==> src/rtl/dmem_ctrl.sv <==
// dmem_ctrl: round-robin load/store controller for a single-port byte-enabled data memory.
// Revision 1.0
`default_nettype none

module dmem_ctrl #(
  parameter int XLEN       = 32,
  parameter int ADDR_WIDTH = 8
) (
  input  logic                       clk,
  input  logic                       rst_n,
  input  logic [1:0]                 req_valid,
  output logic [1:0]                 req_ready,
  input  logic [1:0]                 req_we,
  input  logic [1:0][1:0]            req_size,
  input  logic [1:0]                 req_unsigned,
  input  logic [1:0][ADDR_WIDTH+1:0] req_addr,
  input  logic [1:0][XLEN-1:0]       req_wdata,
  output logic [1:0]                 rsp_valid,
  input  logic [1:0]                 rsp_ready,
  output logic [XLEN-1:0]            rsp_rdata,
  output logic                       rsp_err,
  output logic                       mem_we,
  output logic [XLEN/8-1:0]          mem_be,
  output logic [ADDR_WIDTH-1:0]      mem_addr,
  output logic [XLEN-1:0]            mem_wd,
  input  logic [XLEN-1:0]            mem_rd
);

  localparam logic [1:0] IDLE   = 2'd0;
  localparam logic [1:0] RD_CAP = 2'd1;
  localparam logic [1:0] RESP   = 2'd2;

  localparam logic [1:0] SZ_BYTE = 2'b00;
  localparam logic [1:0] SZ_HALF = 2'b01;
  localparam logic [1:0] SZ_WORD = 2'b10;

  logic [1:0]      state_q, state_d;
  logic            last_grant_q, last_grant_d;
  logic            grant_q, grant_d;
  logic [1:0]      off_q, off_d;
  logic [1:0]      size_q, size_d;
  logic            uns_q, uns_d;
  logic [XLEN-1:0] rdata_q, rdata_d;
  logic            err_q, err_d;

  logic                  gnt;
  logic                  accept;
  logic [1:0]            sel_size;
  logic [ADDR_WIDTH+1:0] sel_addr;
  logic [1:0]            sel_off;
  logic [XLEN-1:0]       sel_wdata;
  logic                  illegal;
  logic [XLEN-1:0]       shifted;
  logic [XLEN-1:0]       load_ext;

  // On contention the port that lost the previous arbitration wins.
  assign gnt       = (&req_valid) ? ~last_grant_q : req_valid[1];
  assign accept    = rst_n && (state_q == IDLE) && (|req_valid);
  assign sel_size  = req_size[gnt];
  assign sel_addr  = req_addr[gnt];
  assign sel_off   = sel_addr[1:0];
  assign sel_wdata = req_wdata[gnt];
  assign illegal   = (sel_size == 2'b11) ||
                     ((sel_size == SZ_HALF) && sel_off[0]) ||
                     ((sel_size == SZ_WORD) && (sel_off != 2'b00));

  assign shifted = mem_rd >> {off_q, 3'b000};

  always_comb begin
    load_ext = shifted;
    case (size_q)
      SZ_BYTE: load_ext = uns_q ? {24'd0, shifted[7:0]}   : {{24{shifted[7]}}, shifted[7:0]};
      SZ_HALF: load_ext = uns_q ? {16'd0, shifted[15:0]}  : {{16{shifted[15]}}, shifted[15:0]};
      default: load_ext = shifted;
    endcase
  end

  always_comb begin
    state_d      = state_q;
    last_grant_d = last_grant_q;
    grant_d      = grant_q;
    off_d        = off_q;
    size_d       = size_q;
    uns_d        = uns_q;
    rdata_d      = rdata_q;
    err_d        = err_q;
    req_ready    = 2'b00;
    mem_we       = 1'b0;
    mem_be       = '0;
    mem_addr     = '0;
    mem_wd       = '0;

    case (state_q)
      IDLE: begin
        if (accept) begin
          req_ready    = gnt ? 2'b10 : 2'b01;
          last_grant_d = gnt;
          grant_d      = gnt;
          off_d        = sel_off;
          size_d       = sel_size;
          uns_d        = req_unsigned[gnt];
          err_d        = illegal;
          rdata_d      = '0;
          if (illegal) begin
            state_d = RESP;
          end else begin
            mem_addr = sel_addr[ADDR_WIDTH+1:2];
            if (req_we[gnt]) begin
              mem_we  = 1'b1;
              state_d = RESP;
              case (sel_size)
                SZ_BYTE: begin
                  mem_wd = {4{sel_wdata[7:0]}};
                  mem_be = 4'b0001 << sel_off;
                end
                SZ_HALF: begin
                  mem_wd = {2{sel_wdata[15:0]}};
                  mem_be = 4'b0011 << sel_off;
                end
                default: begin
                  mem_wd = sel_wdata;
                  mem_be = 4'b1111;
                end
              endcase
            end else begin
              state_d = RD_CAP;
            end
          end
        end
      end
      RD_CAP: begin
        rdata_d = load_ext;
        state_d = RESP;
      end
      RESP: begin
        if (rsp_ready[grant_q]) state_d = IDLE;
      end
      default: state_d = IDLE;
    endcase
  end

  assign rsp_valid = (state_q == RESP) ? (grant_q ? 2'b10 : 2'b01) : 2'b00;
  assign rsp_rdata = rdata_q;
  assign rsp_err   = err_q;

  always_ff @(posedge clk or negedge rst_n) begin
    if (!rst_n) begin
      state_q      <= IDLE;
      last_grant_q <= 1'b1;
      grant_q      <= 1'b0;
      off_q        <= 2'b00;
      size_q       <= 2'b00;
      uns_q        <= 1'b0;
      rdata_q      <= '0;
      err_q        <= 1'b0;
    end else begin
      state_q      <= state_d;
      last_grant_q <= last_grant_d;
      grant_q      <= grant_d;
      off_q        <= off_d;
      size_q       <= size_d;
      uns_q        <= uns_d;
      rdata_q      <= rdata_d;
      err_q        <= err_d;
    end
  end

endmodule

`default_nettype wire
==> config.mk <==
export PLATFORM = ihp-sg13g2
export DESIGN_NAME = dmem_ctrl
export DESIGN_NICKNAME = d
export VERILOG_FILES = /design/src/rtl/dmem_ctrl.sv
export SDC_FILE = /design/constraint.sdc
export NUM_CORES = 1
export LEC_CHECK = 0
export ABC_AREA = 1
export CAP_MARGIN = 20
export CORE_ASPECT_RATIO = 1.5
export CORE_MARGIN = 22
export CORE_UTILIZATION = 56
export CTS_CLUSTER_SIZE = 7
export DETAILED_ROUTE_END_ITERATION = 16
export DONT_BUFFER_PORTS = 1
export GPL_ROUTABILITY_DRIVEN = 0
export PLACE_DENSITY = 0.73
export SYNTH_ARGS = -nofsm -noshare
export SYNTH_HDL_FRONTEND = slang
export SYNTH_SLANG_ARGS = --single-unit
==> constraint.sdc <==
create_clock -name clk -period 1.6 [get_ports clk]
set_input_delay 0.08 -clock clk [delete_from_list [all_inputs] [get_ports clk]]
set_output_delay 0.08 -clock clk [all_outputs]
set_load 0.01 [all_outputs]
**Word-level counts from Yosys, hierarchy flattened**

Index checks and enable logic that the tools add are counted.

- Latch bits: 0
- Memory bits (writable): 0
- Bits in read-only memories: 0
- Flip-flop bits (word level): 42
- Memories: 0
- Word-level logic and storage cells: 83
- Output and inout bits: 82
- Bits of input ports: 130

- Shift-type cells: 3
- Equal/unequal tests: 8
- Mux-type cells: 45
- Bitwise gates (word level): 1
- Add/subtract/negate cells: 0
- Multiply operators: 0
- $lt $le $gt $ge: 2
- Divide/modulo/power cells: 0
- Reduce and logical (&&, ||, !) cells: 16

Operators with widths:

| cell | count |
|---|---|
| two-way mux 32 bit | 9 |
| one-hot mux 32 bit (2 select lines) | 3 |
| >> shifter 32 x 5 -> 32 bit | 1 |
| two-way mux 8 bit | 3 |
| two-way mux 2 bit | 11 |
| two-way mux 10 bit | 2 |
| two-way mux 4 bit | 4 |
| two-way mux 1 bit | 11 |
| one-hot mux 4 bit (2 select lines) | 1 |
| AND reduction 2 bit | 4 |
| == test 2 x 1 -> 1 bit, second input constant | 3 |
| == test 2 bit, second input constant | 3 |
| zero test 2 bit | 3 |
| one-hot mux 2 bit (3 select lines) | 1 |
| logical AND 1 bit | 4 |
| less-than comparator 1 x 2 -> 1 bit, second input constant | 2 |
| inequality test 2 bit, second input constant | 2 |
| nonzero test 2 bit | 2 |
| left shift 1 x 2 -> 4 bit, first input constant | 1 |
| left shift 2 x 2 -> 4 bit, first input constant | 1 |
| logical OR 1 bit | 2 |
| OR reduction 2 bit | 1 |
| NOT 1 bit | 1 |

**Depth between registers and ports, before layout**

Gate-level depths: netlist of run 1.

- Depth in word-level cells: 11
- Gate-level depth with buffers: 12
- Depth with buffers taken out: 11

**Worst setup path after synthesis of run 1**

Ideal clock, no wire load.

- Path type: reg-to-output
- From: register last_grant_q
- To: output port mem_be[3]
- Slack: 481 ps
- Cell stages (with the launch flop): 12
- Data required time: 1520 ps
- Buffers on the path: 3
- Arrival: 1039 ps
- Path through: dfrbpq_1 -> inv_4 -> nand2_2 -> nand2_2 -> o21ai_1 -> buf_2 -> nand2_1 -> nand2_2 -> nand3_1 -> buf_8 -> buf_16 -> nor2_2

- Word-level cells in the longest chain between the ends: 11
- Elaborated cells between the ends (all ways): 24
- Those cells by class: eq/ne: 3; shift: 2; mux: 12; bitwise: 1; reduce/logical: 6

Ends and longest elaborated chain:

| element | RTL line | RTL |
|---|---|---|
| start: declaration | 38 | `logic last_grant_q, last_grant_d;` |
| start signal: assignment | 158 | `last_grant_q <= last_grant_d;` |
| NOT 1 bit (*) | 57 | `assign gnt = (&req_valid) ? ~last_grant_q : req_valid[1];` |
| two-way mux 1 bit (*) | 57 |  |
| parallel branches: the longest is 6 deep, another holds two-way mux 10 bit | - |  |
| two-way mux 4 bit (*) | 104 | `if (illegal) begin` |
| two-way mux 4 bit (*) | 95 | `if (accept) begin` |
| two-way mux 4 bit (*) | 93 | `case (state_q)` |
| end: declaration | 23 | `output logic [XLEN/8-1:0] mem_be,` |

Every way passes the cells marked *. The select of a mux whose other input is x is not followed.

**Worst setup path in the final report of run 1**

- From: register last_grant_q
- To: output port mem_wd[8]

- Word-level cells in the longest chain between the ends: 11
- Elaborated cells between the ends (all ways): 24
- Those cells by class: eq/ne: 3; mux: 14; bitwise: 1; reduce/logical: 6

Ends and longest elaborated chain:

| element | RTL line | RTL |
|---|---|---|
| NOT 1 bit (*) | 57 |  |
| two-way mux 1 bit (*) | 57 |  |
| parallel branches: the longest is 6 deep, another holds one-hot mux 32 bit (2 select lines) | - |  |
| two-way mux 32 bit (*) | 104 |  |
| two-way mux 32 bit (*) | 95 |  |
| two-way mux 32 bit (*) | 93 |  |
| end: declaration | 25 | `output logic [XLEN-1:0] mem_wd,` |

Marks and branches as above.

==> results of run 1 <==
==> cell usage after synthesis <==
| cell type | n | share of area (%) |
|---|---|---|
| buf_1 | 18 | 2.0 |
| buf_4 | 5 | 1.1 |
| a21oi_2 | 1 | 0.22 |
| nor2b_2 | 14 | 2.7 |
| a22oi_1 | 8 | 1.3 |
| a21oi_1 | 58 | 7.9 |
| nand2_2 | 10 | 1.6 |
| mux2_1 | 1 | 0.27 |
| nor3_1 | 9 | 1.2 |
| buf_2 | 10 | 1.4 |
| nand2_1 | 134 | 15 |
| a221oi_1 | 7 | 1.5 |
| a21o_1 | 7 | 1.3 |
| nor2_1 | 48 | 5.2 |
| o21ai_1 | 65 | 8.9 |
| nand3_1 | 9 | 1.2 |
| nor2b_1 | 23 | 3.1 |
| inv_1 | 47 | 3.8 |
| inv_4 | 1 | 0.16 |
| nor2_2 | 16 | 2.6 |
| buf_8 | 3 | 1.1 |
| dfrbpq_1 | 42 | 31 |
| buf_16 | 3 | 2.0 |
| nand3b_1 | 1 | 0.19 |
| nand2b_1 | 27 | 3.7 |
==> cell families after synthesis <==
kind of cell,count (synthesis)
compound gates,146
buf+inv,87
flops,42
mux,1
simple gates,291
==> layer usage <==
| metal | up-vias | GRT usage, % | wire, um |
|---|---|---|---|
| Metal2 | 1865 | 27.7 | 10100 |
| Metal1 | 1979 | - | - |
| Metal5 | - | 0 | 23 |
| Metal4 | 2 | 0.238 | 861 |
| Metal3 | 139 | 14.8 | 7750 |
==> critical path, delay by kind of cell, from the launching register on <==
kind	cells	cell delay, ps
flip-flops	1	200
buffers and inverters	4	370
AND/OR/NAND/NOR	9	650
==> area by class of cell <==
| cell class | instances | share of cell area (%) |
|---|---|---|
| clock buffer | 9 | 1.78 |
| clock inverter | 6 | 0.445 |
| inverter | 48 | 3.64 |
| multi-input combinational | 438 | 53.3 |
| sequential | 42 | 28.1 |
| timing repair buffer | 86 | 12.8 |
==> stage by stage <==
step / instances / util (%) / setup TNS (ps) / setup slack (ps) / hold WS, ps
3_3_place_gp: 583 / 56.1 / 0 / 217 / 199
3_5_place_dp: 583 / 56.1 / 0 / 132 / 199
4_1_cts: 605 / 58.6 / -573 / -38.8 / 38.1
2_1_floorplan: 567 / - / 0 / 481 / 177
6_report: 629 / 62.4 / 0 / 66.7 / 48.1
5_1_grt: 629 / 62.4 / -913 / -39.7 / 47.0
==> placed cells by master (no fill, tap or decap), types with 6 or more instances in the layout <==
| cell | Yosys | layout |
|---|---|---|
| buf_2 | 10 | 6 |
| buf_4 | 5 | 13 |
| nand2_2 | 10 | 14 |
| o21ai_1 | 65 | 65 |
| nor2b_1 | 23 | 15 |
| buf_8 | 3 | 15 |
| nor2_2 | 16 | 21 |
| nand3_1 | 9 | 9 |
| buf_1 | 18 | 58 |
| nor3_1 | 9 | 8 |
| a21o_1 | 7 | 7 |
| a22oi_1 | 8 | 8 |
| nand2b_1 | 27 | 27 |
| nor2_1 | 48 | 43 |
| nand2_1 | 134 | 130 |
| a21oi_1 | 58 | 58 |
| a221oi_1 | 7 | 7 |
| dfrbpq_1 | 42 | 41 |
| nor2b_2 | 14 | 22 |
| inv_1 | 47 | 53 |
==> power groups by stage <==
stage	logic (mW)	registers (mW)	clock network [mW]
floorplan	1.35	2.00	0
global placement	1.61	2.11	0
detailed placement	1.65	2.11	0
CTS	1.72	2.09	0.498
global route	2.08	2.11	0.535
finish	1.89	2.08	0.489
==> flip-flops by register name, indices dropped and copies added, names as in the netlist <==
signal	count
grant_q	1
last_grant_q	1
off_q	2
rsp_err	1
rsp_rdata	32
size_q	2
state_q	2
uns_q	1
==> how the worst max path moves through the flow <==
stage                            end  slack (ps)  cells after the start
final                      mem_wd[8]          70                     13
after global routing      mem_wd[13]         -40                     12
after CTS                 mem_wd[17]         -40                     12
after detailed placement   mem_wd[2]         130                     12
after global placement    mem_wd[19]         220                     11
after floorplan            mem_be[3]         480                     11
==> what timing repair did <==
item | in CTS | in global routing
hold buffers | 3 | 0
setup endpoints to repair | 34 | 43
pin swaps | 0 | 14
gates resized for setup | 17 | 43
setup buffers | 4 | 18
hold endpoints to repair | 43 | 0
==> out/qor.txt, run 1 <==
First DRT Iteration DRCs = 227
internal power = 2.81 mW
Max-cap violations = 0
worst clock skew = 10.0 ps
Vias/cell = 6.34
gr usage total = 10.3%
CP cell instances = inv_4 > nand2_2 > nand2_2 > buf_8 > nand2_1 > nand2_1 > nand2_2 > nand2_1 > nand2_2 > nand3_1 > buf_8 > buf_8 > nor2_2
Pwr Total = 4.46 mW
Peak Freq = 0.652 GHz
PwrDens = 608 nW/um2
kind of critical path = register to output pin
syn nets = 697
peak fanout along the critical path = 8
Simple-Gate Fraction of Synth Area = 36.2%
die area = 23,600 um2
cells on worst reg2reg path = 9
number of clock sinks = 42
synthesized instance count = 567
Clk pwr share = 11.0%
Syn Area/Cell = 11.8 um2
crit path time final = 1530 ps
post-DP HPWL = 15,300 um
r2r setup slk = 290 ps
Crit-path slowest cell = dfrbpq_2
worst min-delay path category = input pin to register
Hold Path Sink = rsp_rdata[2]
status = complete, no violations
worst hold path depth = 3
clk buf depth = 2
fin. max-slew vios = 0
die width = 133 um
FILL cells = 661
DR WL/cell = 29.8 um
IO Port Bufs = 0
main combinational cell family by area after synthesis = simple AND/OR/NAND/NOR gates
relative max-transition margin = 86.8%
area grow syn2layout = 10.0%
P_leak = 312 nW
vias = 3,985
final instance area = 7330 um2
fin nets = 755
synthesized area = 6660 um2
actual slew at the worst max-slew pin = 331 ps
first-pass GRT wire length = 26,600 um
Inserted Diodes = 0
flops & latches, synth = 42
switch share = 36.9%
endpoints failing setup = 0
DRC viols = 0
max-fanout violation count = 0
RR Startpoint = off_q[0]
Peak VDD IR = 0.00949 V
mux contribution to synthesized area = 0.272%
Worst EP arrival = 1450 ps
ratio of cells with drive above 1 in the final layout = 15.1%
Detailed Route WL = 18,700 um
GRT Residual Overflow = 0
compound-cell area share of the yosys netlist = 21.1%
XOR/XNOR Fraction of Synth Area = 0%
Switch Pwr = 1.64 mW
Critical Path Start = last_grant_q
CP dominant cell by count = nand2_2
core area = 11,700 um2
CTS tree = done
Worst EP required = 1520 ps
CP peak stage delay = 200 ps
area of the multi-input gates = 3910 um2
htree depth = 3
final hold violation count = 0
placed cell area = 6590 um2
FP Rows = 35
Num CTS Buffers = 9
final period utilization = 95.8%
r2r endpoint = rsp_rdata[26]
combinational share of power = 42.4%
crit path capture type = output pin
Worst Setup Start Kind = register
largest net degree at the start of global routing = 43
clock tree root buffer cell = buf_4
Syn. warnings = 1
hold path start = mem_rd[2]
Die Ht = 178 um
RSZ-0062 raised after global routing = yes
Initial DRT Pass Iterations = 4
Worst-path clk slew = 50 ps
Cell variety after synth = 25
starting density of the core = 56.7%
sequential area share after synthesis = 30.9%
clock insertion delay at the later pin of the skew report = 230 ps
tap cells = 0
IO Pins = 212
vias in the first global route = 3,677
Final ANT Viol Nets = 0
sequential share of power = 46.7%
FF+latch area = 2060 um2
initial antenna violation count = 0
Note: power is estimated with default switching activity, not from simulation.
==> run 2, diff against run 1 <==
--- a/config.mk
+++ b/config.mk
@@ -14,7 +14,8 @@
 export DETAILED_ROUTE_END_ITERATION = 16
 export DONT_BUFFER_PORTS = 1
 export GPL_ROUTABILITY_DRIVEN = 0
-export PLACE_DENSITY = 0.73
+export HOLD_SLACK_MARGIN = 0.15
+export PLACE_DENSITY = 0.83
 export SYNTH_ARGS = -nofsm -noshare
 export SYNTH_HDL_FRONTEND = slang
 export SYNTH_SLANG_ARGS = --single-unit
==> out/qor.txt, run 2 (synthesis gave the netlist of run 1 again) <==
status = finished with violations
failing checks = setup timing
fin. max-slew vios = 0 (unchanged)
Worst EP arrival = 1550 ps (+100 ps)
Final ANT Viol Nets = 0 (unchanged)
cells on worst reg2reg path = 8 (-1)
endpoints failing setup = 1 (+1)
area of the multi-input gates = 3920 um2 (+0.28%)
DRC viols = 0 (unchanged)
Worst Hold Slack = 137 ps (+88.8 ps)
commonest non-fill, non-tap cell in the layout = nand2_1
kind of critical path = register to output pin
RR Startpoint = state_q[1]
post-DP HPWL = 16,000 um (+4.3%)
max reg flops = 32 (unchanged)
most frequent cells in the layout = nand2_1, buf_1, o21ai_1, a21oi_1, inv_1
CP peak stage delay = 200 ps (about the same)
crit path time final = 1630 ps (+91.8 ps)
worst clock skew = 10.5 ps (+0.514 ps)
fin nets = 816 (+8.1%)
largest net degree at the start of global routing = 43 (unchanged)
die area = 23,600 um2 (unchanged)
CP cell instances = inv_4 > nand2_2 > nand2_2 > buf_8 > o21ai_1 > buf_1 > buf_1 > nand2_1 > nand2_1 > nor2b_1 > nor2_2
Worst EP required = 1520 ps (about the same)
Max-cap violations = 0 (unchanged)
number of clock sinks = 42 (unchanged)
actual slew at the worst max-slew pin = 333 ps (+2.57 ps)
clock tree root buffer cell = buf_4
clock insertion delay at the later pin of the skew report = 230 ps (about the same)
final hold violation count = 0 (unchanged)
P_leak = 284 nW (-9.1%)
Pwr Total = 4.69 mW (+5.3%)
FF+latch area = 2060 um2 (about the same)
area grow syn2layout = 23.7%
r2r setup slk = 90 ps (-200 ps)
starting density of the core = 56.7% (unchanged)
delay-heaviest family, CP = simple AND/OR/NAND/NOR gates
core area = 11,700 um2 (unchanged)
worst hold path depth = 4 (+1)
Inserted Diodes = 0 (unchanged)
Metal2 WL = 10,600 um (+4.8%)
final instance area = 8240 um2 (+12%)
First DRT Iteration DRCs = 347 (+53%)
r2r endpoint = uns_q
Critical Path Stages = 11 (-2)
relative max-transition margin = 86.7% (-0.10 points)
final setup margin = -25.1 ps (-91.8 ps)
Detail Route Metal3 WL = 8210 um (+6.0%)
RSZ-0062 raised after global routing = yes
peak fanout along the critical path = 7 (-1)
ratio of cells with drive above 1 in the final layout = 14.8% (-0.32 points)
final period utilization = 102% (+5.7 points)
FP Rows = 35 (unchanged)
Hold Path Sink = rsp_rdata[24]
FILL cells = 548 (-17%)
DR WL/cell = 30.7 um (+3.3%)
Worst Setup Start Kind = register
max-fanout violation count = 0 (unchanged)
IO Pins = 212 (unchanged)
htree depth = 3 (unchanged)
vias in the first global route = 3,863 (+5.1%)
Worst-path clk slew = 50 ps (about the same)
Crit-path slowest cell = dfrbpq_2
Metal4 WL = 2360 um (+170%)
Num CTS Buffers = 9 (unchanged)
CTS tree = done
crit path capture type = output pin
Initial DRT Pass Iterations = 4 (unchanged)
tap cells = 0 (unchanged)
GRT Residual Overflow = 0 (unchanged)
die width = 133 um (unchanged)
worst min-delay path category = input pin to register
Peak VDD IR = 0.00516 V (-46%)
Final Util = 70.1% (+7.7 points)
gr usage total = 11.0% (+0.76 points)
initial antenna violation count = 0 (unchanged)
vias = 4,541 (+14%)
worst path bufs/invs = 4 (unchanged)
Vias/cell = 6.58 (+3.9%)
placed cell area = 6660 um2 (+1.0%)
Die Ht = 178 um (unchanged)
hold path start = mem_rd[24]
PwrDens = 569 nW/um2 (-6.3%)
clk buf depth = 2 (unchanged)
Peak Freq = 0.615 GHz (-5.6%)
IO Port Bufs = 0 (unchanged)
setup_tns = -25.1 ps (-25.1 ps)
first-pass GRT wire length = 28,400 um (+6.9%)
Detailed Route WL = 21,200 um (+13%)
run 2: per-stage QoR:
| stage | setup slack (ps) | cells |
|---|---|---|
| 2_1_floorplan | 481 | 567 |
| 3_3_place_gp | 241 | 592 |
| 3_5_place_dp | 138 | 592 |
| 4_1_cts | 5.73 | 650 |
| 5_1_grt | -94.1 | 690 |
| 6_report | -25.1 | 690 |
run 2: worst max path at each step:
| stage | slack, ps | startpoint | endpoint |
|---|---|---|---|
| global route | -90 | last_grant_q | mem_wd[27] |
| global placement | 240 | last_grant_q | mem_wd[4] |
| detailed placement | 140 | last_grant_q | mem_wd[4] |
| CTS | 6 | last_grant_q | mem_wd[18] |
| floorplan | 480 | last_grant_q | mem_be[3] |
| finish | -30 | last_grant_q | mem_wd[27] |
run 2: repair_timing:
item	CTS	global route
setup buffers	0	31
hold buffers	43	2
pin swaps	0	25
resized for setup	18	52
endpoints found under the hold margin	69	2
setup endpoints to repair	34	41
run 2: tightest hold or removal path, stage by stage:
cell     delay [ps]
nand2_1          40
nor2_1           40
o21ai_1         120
nand2_1          50
run 2: layout make-up:
cell class                 instances  area share, %
multi-input combinational        438           47.5
sequential                        42           25.0
timing repair buffer             147           22.2
inverter                          48           3.24
clock buffer                       9           1.59
clock inverter                     6          0.396
run 2: where the power goes:
group,internal (mW),switching (mW)
clock network,0.218,0.246
logic,0.918,1.23
registers,1.86,0.225
total,2.99,1.70
run 2: layer usage:
| layer | GRT usage, % | up-vias | part of all wire (%) |
|---|---|---|---|
| Metal4 | 1.01 | 9 | 11 |
| Metal3 | 15.2 | 340 | 39 |
| Metal1 | - | 2110 | - |
| Metal5 | 0 | - | 0.33 |
| Metal2 | 29.8 | 2082 | 50 |
==> run 3, diff against run 2 <==
--- a/config.mk
+++ b/config.mk
@@ -16,6 +16,7 @@
 export GPL_ROUTABILITY_DRIVEN = 0
 export HOLD_SLACK_MARGIN = 0.15
 export PLACE_DENSITY = 0.83
+export SETUP_SLACK_MARGIN = 0.3
 export SYNTH_ARGS = -nofsm -noshare
 export SYNTH_HDL_FRONTEND = slang
 export SYNTH_SLANG_ARGS = --single-unit
==> out/qor.txt, run 3 (synthesis gave the netlist of run 1 again) <==
Pwr Total = 4.80 mW (+2.2%)
endpoints failing setup = 0 (-1)
most frequent cells in the layout = nand2_1, buf_1, o21ai_1, a21oi_1, inv_1
fin. max-slew vios = 0 (unchanged)
max-fanout violation count = 0 (unchanged)
vias in the first global route = 4,081 (+5.6%)
core area = 11,700 um2 (unchanged)
starting density of the core = 56.7% (unchanged)
P_leak = 276 nW (-2.7%)
number of clock sinks = 42 (unchanged)
placed cell area = 6660 um2 (unchanged)
vias = 4,527 (-0.31%)
clk buf depth = 2 (unchanged)
r2r setup slk = 330 ps (+240 ps)
dpl ws = 138 ps (unchanged)
crit path capture type = output pin
Peak VDD IR = 0.00520 V (+0.74%)
clock insertion delay at the later pin of the skew report = 230 ps (about the same)
RSZ-0062 raised after global routing = yes
Final ANT Viol Nets = 0 (unchanged)
setup_tns = 0 ps (+25.1 ps)
Metal4 WL = 2430 um (+3.0%)
Detailed Route WL = 22,000 um (+3.9%)
First DRT Iteration DRCs = 387 (+12%)
initial antenna violation count = 0 (unchanged)
final period utilization = 95.4% (-6.1 points)
tap cells = 0 (unchanged)
status = complete, no violations
post-DP HPWL = 16,000 um (unchanged)
die width = 133 um (unchanged)
DRC viols = 0 (unchanged)
Placed Instances = 592 (unchanged)
first-pass GRT wire length = 30,300 um (+6.7%)
actual slew at the worst max-slew pin = 325 ps (-8.02 ps)
Initial DRT Pass Iterations = 5 (+1)
internal power = 3.04 mW (+1.4%)
DR WL/cell = 31.8 um (+3.4%)
Worst EP arrival = 1450 ps (-100 ps)
final instance area = 8520 um2 (+3.4%)
GRT Residual Overflow = 0 (unchanged)
IO Port Bufs = 0 (unchanged)
Die Ht = 178 um (unchanged)
peak fanout along the critical path = 8 (+1)
largest net degree at the start of global routing = 43 (unchanged)
Metal2 WL = 11,100 um (+5.2%)
CTS tree = done
ratio of cells with drive above 1 in the final layout = 20.9% (+6.1 points)
kind of critical path = register to output pin
FP Rows = 35 (unchanged)
Clk pwr share = 9.7% (-0.2 points)
htree depth = 3 (unchanged)
gr usage total = 11.7% (+0.73 points)
die area = 23,600 um2 (unchanged)
clock tree root buffer cell = buf_4
area grow syn2layout = 27.9%
switch share = 36.7% (+0.51 points)
Worst-path clk slew = 50 ps (about the same)
Detail Route Metal3 WL = 8460 um (+3.0%)
final setup margin = 73.2 ps (+98.2 ps)
worst clock skew = 8.78 ps (-1.74 ps)
IO Pins = 212 (unchanged)
combinational share of power = 46.8% (+1.1 points)
final hold violation count = 0 (unchanged)
Peak Freq = 0.655 GHz (+6.4%)
relative max-transition margin = 87.0% (+0.32 points)
Worst Setup Start Kind = register
Num CTS Buffers = 9 (unchanged)
worst min-delay path category = input pin to register
sequential share of power = 43.5% (-0.9 points)
max reg flops = 32 (unchanged)
Vias/cell = 6.53 (-0.74%)
Worst EP required = 1520 ps (about the same)
crit path time final = 1530 ps (-98.2 ps)
Post-Layout Cell Count = 693 (+0.43%)
commonest non-fill, non-tap cell in the layout = nand2_1
Switch Pwr = 1.76 mW (+3.7%)
Inserted Diodes = 0 (unchanged)
fin nets = 819 (+0.37%)
Max-cap violations = 0 (unchanged)
PwrDens = 563 nW/um2 (-1.1%)
run 3: layout make-up:
type / instances / area, um2
flip-flops and latches: 42 / 2060
inverters: 48 / 294
clock inverters: 6 / 32.7
fillers: 521 / 3230
repair buffers: 150 / 2000
multi-input cells: 438 / 4000
clock buffers: 9 / 131
run 3: path summary, 6_finish.rpt:
| kind | start | to | cells past startpoint |
|---|---|---|---|
| setup / recovery | last_grant_q | mem_be[2] | 10 |
| hold / removal | mem_rd[24] | rsp_rdata[24] | 4 |
| setup reg to reg | state_q[1] | rsp_rdata[21] | 7 |
| hold reg to reg | rsp_rdata[27] | rsp_rdata[27] | 2 |
| max in group asynchronous | rst_n | rsp_rdata[16] | 3 |
| min in group asynchronous | rst_n | rsp_rdata[27] | 2 |
run 3: what timing repair did:
action / 4_1_cts / 5_1_grt
hold buffers: 30 / 2
hold endpoints to repair: 66 / 1
gates cloned: 0 / 0
pin swaps: 41 / 32
endpoints found under the setup margin: 47 / 57
gates resized for setup: 97 / 36
setup buffers: 39 / 8
run 3: power groups by stage:
| stage | logic [mW] | registers [mW] | clock network (mW) |
|---|---|---|---|
| CTS | 2.04 | 2.09 | 0.469 |
| global route | 2.44 | 2.11 | 0.502 |
| detailed placement | 1.67 | 2.11 | 0 |
| floorplan | 1.35 | 2.00 | 0 |
| global placement | 1.61 | 2.10 | 0 |
| finish | 2.25 | 2.09 | 0.464 |
run 3: critical path, stage by stage (launching register included):
cell	delay (ps)
dfrbpq_2	200
inv_4	30
nand2_2	40
nand2_2	110
buf_8	110
buf_2	90
mux2_1	160
nand3_1	140
buf_8	150
buf_16	90
nor2b_2	100
run 3: routing by layer:
layer   track usage [%]  vias up  share of wire, %
Metal5                0        -              0.11
Metal4             1.83        3                11
Metal3             15.9      338                38
Metal2             31.5     2073                50
Metal1                -     2113                 -
run 3: metrics by stage:
step | util (%) | hold WS, ps
2_1_floorplan | - | 177
3_3_place_gp | 56.6 | 201
3_5_place_dp | 56.6 | 200
4_1_cts | 69.6 | 100
5_1_grt | 72.5 | 152
6_report | 72.5 | 150
